[config.mk]
export PLATFORM = asap7
export DESIGN_NAME = seg7_seconds_monitor
export DESIGN_NICKNAME = d
export VERILOG_FILES = /design/src/rtl/seg7_seconds_monitor.sv
export SDC_FILE = /design/constraint.sdc
export NUM_CORES = 1
export LEC_CHECK = 0
export BUFFER_PORTS_ARGS = -buffer_cell BUFx4_ASAP7_75t_R
export CAP_MARGIN = 20
export CELL_PAD_IN_SITES_DETAIL_PLACEMENT = 1
export CELL_PAD_IN_SITES_GLOBAL_PLACEMENT = 1
export CORE_MARGIN = 2
export CORE_UTILIZATION = 43
export CORNER = TC
export CTS_BUF_LIST = BUFx4_ASAP7_75t_R BUFx8_ASAP7_75t_R BUFx16f_ASAP7_75t_R
export CTS_CLUSTER_DIAMETER = 5
export DETAILED_ROUTE_END_ITERATION = 16
export PLACE_DENSITY = 0.86
export SETUP_SLACK_MARGIN = 2.0
export SLEW_MARGIN = 20
export SYNTH_ARGS = -nofsm -noshare
export SYNTH_HDL_FRONTEND = slang
export SYNTH_SLANG_ARGS = --single-unit
[constraint.sdc]
# times in ps, capacitances in fF
create_clock -name clk -period 337 [get_ports clk]
set_clock_uncertainty 20 [all_clocks]
set_input_delay 50.55 -clock clk [delete_from_list [all_inputs] [get_ports clk]]
set_output_delay 50.55 -clock clk [all_outputs]
set_load 0.5 [all_outputs]
[src/rtl/seg7_seconds_monitor.sv]
// Seven-segment seconds display monitor: resamples the segment lines,
// decodes the digit, checks the 0..9 count and measures tick period.
module seg7_seconds_monitor #(
  parameter int STABLE_CYCLES = 4,
  parameter int CNT_W         = 24
) (
  input  logic             clk,
  input  logic             reset,
  input  logic [6:0]       seg_in,
  output logic [3:0]       digit,
  output logic             digit_valid,
  output logic [CNT_W-1:0] period,
  output logic             period_valid,
  output logic             seq_error,
  output logic             pattern_err,
  output logic             locked
);

  localparam int SC_W =
    (STABLE_CYCLES > 1) ? $clog2(STABLE_CYCLES) : 1;
  localparam logic [SC_W-1:0] SC_MAX =
    SC_W'(STABLE_CYCLES - 1);

  typedef enum logic [1:0] {
    IDLE,
    FIRST,
    LOCKED
  } state_t;

  logic [6:0]       s1;
  logic [6:0]       s2;
  logic [6:0]       cand;
  logic [6:0]       acc_pat;
  logic [SC_W-1:0]  stable_cnt;
  logic [CNT_W-1:0] tick;
  logic             accept;

  state_t           state;
  state_t           state_nxt;
  logic [3:0]       digit_nxt;
  logic [CNT_W-1:0] period_nxt;
  logic             dv_nxt;
  logic             pv_nxt;
  logic             se_nxt;
  logic             pe_nxt;

  logic [3:0]       dec_val;
  logic             dec_ok;
  logic             dec_blank;
  logic [3:0]       succ;

  // A pattern is taken once it has been held long enough and differs
  // from the one already taken.
  assign accept = (s2 == cand) &&
                  (stable_cnt == SC_MAX) &&
                  (cand != acc_pat);

  always_ff @(posedge clk) begin
    if (reset) begin
      s1         <= 7'h00;
      s2         <= 7'h00;
      cand       <= 7'h00;
      acc_pat    <= 7'h00;
      stable_cnt <= '0;
    end else begin
      s1 <= seg_in;
      s2 <= s1;
      if (s2 != cand) begin
        cand       <= s2;
        stable_cnt <= '0;
      end else begin
        if (stable_cnt != SC_MAX)
          stable_cnt <= stable_cnt + SC_W'(1);
        if (accept)
          acc_pat <= cand;
      end
    end
  end

  always_ff @(posedge clk) begin
    if (reset)
      tick <= '0;
    else if (accept)
      tick <= CNT_W'(1);
    else if (tick != '1)
      tick <= tick + CNT_W'(1);
  end

  always_comb begin
    dec_val   = 4'd0;
    dec_ok    = 1'b1;
    dec_blank = 1'b0;
    case (cand)
      7'h3F: dec_val = 4'd0;
      7'h06: dec_val = 4'd1;
      7'h5B: dec_val = 4'd2;
      7'h4F: dec_val = 4'd3;
      7'h66: dec_val = 4'd4;
      7'h6D: dec_val = 4'd5;
      7'h7D: dec_val = 4'd6;
      7'h07: dec_val = 4'd7;
      7'h7F: dec_val = 4'd8;
      7'h6F: dec_val = 4'd9;
      7'h00: begin
        dec_ok    = 1'b0;
        dec_blank = 1'b1;
      end
      default: dec_ok = 1'b0;
    endcase
  end

  assign succ = (digit == 4'd9) ? 4'd0 : digit + 4'd1;

  always_comb begin
    state_nxt  = state;
    digit_nxt  = digit;
    period_nxt = period;
    dv_nxt     = 1'b0;
    pv_nxt     = 1'b0;
    se_nxt     = 1'b0;
    pe_nxt     = 1'b0;
    if (accept) begin
      if (dec_blank) begin
        state_nxt = IDLE;
      end else if (!dec_ok) begin
        pe_nxt    = 1'b1;
        state_nxt = IDLE;
      end else begin
        digit_nxt = dec_val;
        case (state)
          IDLE: state_nxt = FIRST;
          FIRST: begin
            if (dec_val == succ) begin
              dv_nxt    = 1'b1;
              state_nxt = LOCKED;
            end else begin
              se_nxt    = 1'b1;
              state_nxt = FIRST;
            end
          end
          LOCKED: begin
            if (dec_val == succ) begin
              dv_nxt     = 1'b1;
              pv_nxt     = 1'b1;
              period_nxt = tick;
              state_nxt  = LOCKED;
            end else begin
              se_nxt    = 1'b1;
              state_nxt = FIRST;
            end
          end
          default: state_nxt = IDLE;
        endcase
      end
    end
  end

  always_ff @(posedge clk) begin
    if (reset) begin
      state        <= IDLE;
      digit        <= 4'd0;
      period       <= '0;
      digit_valid  <= 1'b0;
      period_valid <= 1'b0;
      seq_error    <= 1'b0;
      pattern_err  <= 1'b0;
    end else begin
      state        <= state_nxt;
      digit        <= digit_nxt;
      period       <= period_nxt;
      digit_valid  <= dv_nxt;
      period_valid <= pv_nxt;
      seq_error    <= se_nxt;
      pattern_err  <= pe_nxt;
    end
  end

  assign locked = (state == LOCKED);

endmodule

==> run_results.csv <==
group,metric,value,unit
timing,holdWs,3.91,ps
setup_path,r2r.worst_path.cells,9,
global_routing,grt_pass1_vias,4007,
floorplanning,start_util,0.448,
cells_and_area,drive_gt1_frac,0.446,
cts,cts_max_path_buffers,2,
timing,fin_crit_sh,1.11,
min_path,hp-class,"primary input to flop",
routing,routed_wl,1470,µm
setup_path,cp_data_arrival_time,407,ps
cells_and_area,areaGrowthSynthToFinish,27.4,%
run,max-cap-violations,0,
power_and_ir_drop,p_leak,83.3,nW
power_and_ir_drop,cellPowerDensity,7680,nW/µm²
timing,relSlewSlack,0.772,
cts,cts_max_level,3,
floorplanning,num_rows,42,
routing,wl_m2,552,µm
setup_path,cpMostUsedCell,"OR4x1",
timing,rsz0062_at_grt,"yes",
routing,first_iter_violations,105,
cts,clkLatencyLatePin,67,ps
floorplanning,io_pins,42,
place,port_buffers,41,
min_path,min_from,"seg_in[6]",
timing,slew_viol_final,0,
logic_synthesis,syn_avg_cell_area,0.143,µm²
logic_synthesis,synth_nets,425,
cts,cts_tree,"built",
cells_and_area,antennaDiodeCount,0,
floorplanning,die_w,15.7,µm
run_status,status,"finished, violations left",
place,gp_congestion,0.557,
logic_synthesis,yosysSeqAreaShare,0.433,
routing,vias,4266,
floorplanning,dieArea,248,µm²
setup_path,rrSetupSlack,-38,ps
cts,clock_sinks,88,
cells_and_area,finalNetCount,549,
cells_and_area,multiInputGateArea,29.5,µm²
cts,numCtsBuffers,9,
global_routing,track_usage,0.0626,
timing,hold_violations,0,
routing,avgRoutedWirePerCell,2.34,µm
cells_and_area,final_common_cell,"DFFHQNx1",
power_and_ir_drop,peakVddDrop,2.64,mV
min_path,hold_depth,3,
setup_path,rr_startpoint,"cand[6]",
routing,ant_nets,0,
run_status,violations,"negative setup slack",
setup_path,cp_max_fo,7,
setup_path,endpoint_kind,"flop",
cells_and_area,final_cell_mix,"DFFHQNx1 (87), BUFx3 (74), BUFx4 (50)",
setup_path,required,369,ps
timing,finalWorstSetupSlack,-37.9,ps
setup_path,crit_path_start_kind,"flop",
cells_and_area,fillers,863,
setup_path,timing.rr.end,"period[15]",
global_routing,grt_first_pass_wirelength,2030,µm
routing,m3_length,758,µm
cells_and_area,finalNonFillerCells,629,
cts,clkTransAtPathRegs,27,ps
logic_synthesis,synthCells,416,
setup_path,path_buf_inv,2,
timing,finalSetupViolCount,65,
logic_synthesis,synth_cell_type_count,34,
floorplanning,die_y,15.7,µm
cts,cts-root-buf,"BUFx4",
min_path,whs_endpoint,"s1[6]",
setup_path,critPathTopFamily,"simple AND/OR/NAND/NOR gates",
cells_and_area,seq_area,25.7,µm²
setup_path,crit_type,"flop to flop",
logic_synthesis,synthesis.area,59.3,µm²
floorplanning,core-area,132,µm²
place,hpwl,872,µm
setup_path,crit_slowest_cell,"DFFHQNx1",
setup_path,path_cells,"BUFx3 -> XOR2x2 -> OR4x1 -> OR4x1 -> NOR2x1 -> AND3x4 -> NAND3x2 -> BUFx6f -> AOI211x1",
logic_synthesis,ys_warn_count,1,
timing,tightest_slew,73.0,ps
routing,route.detailed.drc,0,
setup_path,critPathMaxStageDelay,72,ps
routing,drt-vias-per-instance,6.78,
routing,route.m4.wl,111,µm
global_routing,grt_max_degree,24,
logic_synthesis,ys_ff_latch,88,
timing,max_freq,2670,MHz
global_routing,overflow,0,
timing,min_period,375,ps
routing,first_pass_iters,4,
place,place_inst,581,
-- layout make-up --
cell class,count,area share
Clock inverter,3,0.00405
Inverter,49,0.0284
Multi-Input combinational cell,253,0.391
Timing Repair Buffer,139,0.179
Clock buffer,13,0.0253
Tap cell,84,0.0324
Sequential cell,88,0.340
-- registers in the layout, indices dropped and copies added (netlist names), 2 cells and up --
register	count
period	24
tick	24
acc_pat	7
cand	7
s1	7
s2	7
digit	4
stable_cnt	2
state	2
-- cell usage after synthesis --
cell type  count  area [µm²]
DFFHQNx1      88        25.7
INVx1         49        2.14
AND4x1        29        2.96
AOI211x1      25        4.37
NOR2x1        24        2.10
AND2x2        22        1.92
NAND2x1       21        1.84
AND3x1        17        1.49
BUFx2         16        1.17
XOR2x2        16        2.57
OA211x2       11        1.28
OR3x1         11       0.962
XNOR2x2       10        1.60
OA21x2         8       0.816
OAI21x1        8       0.933
OR4x1          8       0.816
AO21x1         7       0.612
OR2x2          7       0.612
BUFx6f         6       0.875
AOI21x1        5       0.583
OR5x1          5       0.583
BUFx3          4       0.350
AND5x1         3       0.350
AO221x1        3       0.437
BUFx12f        2       0.525
NAND3x1        2       0.321
OAI22x1        2       0.292
AND3x2         1       0.102
AND3x4         1       0.204
BUFx4f         1       0.117
NAND3x2        1       0.292
NOR2x2         1       0.146
OR3x2          1       0.102
XOR2x1         1       0.175
-- cell families after synthesis --
logic type	synth area share
xor+xnor	0.0733
buf+inv	0.0873
flops	0.433
simple gates	0.250
compound gates	0.157
-- stage by stage --
stage / TNS, ps / area (µm²) / setup slack [ps] / power (W) / util
after floorplan: -381 / 59.8 / -20.3 / 0.000349 / -
after global placement: -811 / 69.6 / -25.9 / 0.000357 / 0.527
after detailed placement: -1091 / 69.6 / -30.6 / 0.000357 / 0.527
after CTS: -904 / 73.9 / -32.2 / 0.000575 / 0.558
after global routing: -2076 / 75.5 / -45.6 / 0.000590 / 0.571
final: -1656 / 75.5 / -37.9 / 0.000580 / 0.571
-- power by group --
part	switching, W	internal (W)	leakage (nW)
logic	0.0000170	0.0000199	60.9
clock network	0.000115	0.000113	2.96
registers	0.00000350	0.000311	19.4
total	0.000136	0.000444	83.3
-- worst register-to-register path: stages (launching register included) --
cell,delay [ps]
DFFHQNx1,72
BUFx3,30
XOR2x2,26
OR4x1,39
OR4x1,47
NOR2x1,22
AND3x4,38
NAND3x2,19
BUFx6f,28
AOI211x1,20
-- repair_timing --
item | in CTS | in global routing
setup buffers | 8 | 11
gates resized for setup | 14 | 9
pin swaps | 32 | 26
hold endpoints to repair | 20 | 0
gates cloned | 3 | 3
hold buffers | 8 | 0
setup endpoints to repair | 62 | 65
-- routing by layer --
metal | vias to the layer above | share of wire | track usage
M7 | - | 0.0020 | 0.00139
M6 | 2 | 0 | 0
M5 | 2 | 0.029 | 0.0215
M4 | 34 | 0.076 | 0.0174
M3 | 201 | 0.52 | 0.131
M2 | 2360 | 0.38 | 0.133
M1 | 1667 | - | -
-- how the worst max path moves through the flow --
stage	from	depth (start not counted)	endpoint	slack, ps
CTS	cand[6]	9	period[11]	-32
global route	cand[6]	9	period[11]	-46
global placement	cand[2]	8	period[1]	-26
floorplan	cand[6]	10	period[8]	-20
finish	cand[6]	9	period[15]	-38
detailed placement	cand[4]	8	period[1]	-31
No activity file was read; power rests on OpenSTA's default activity.
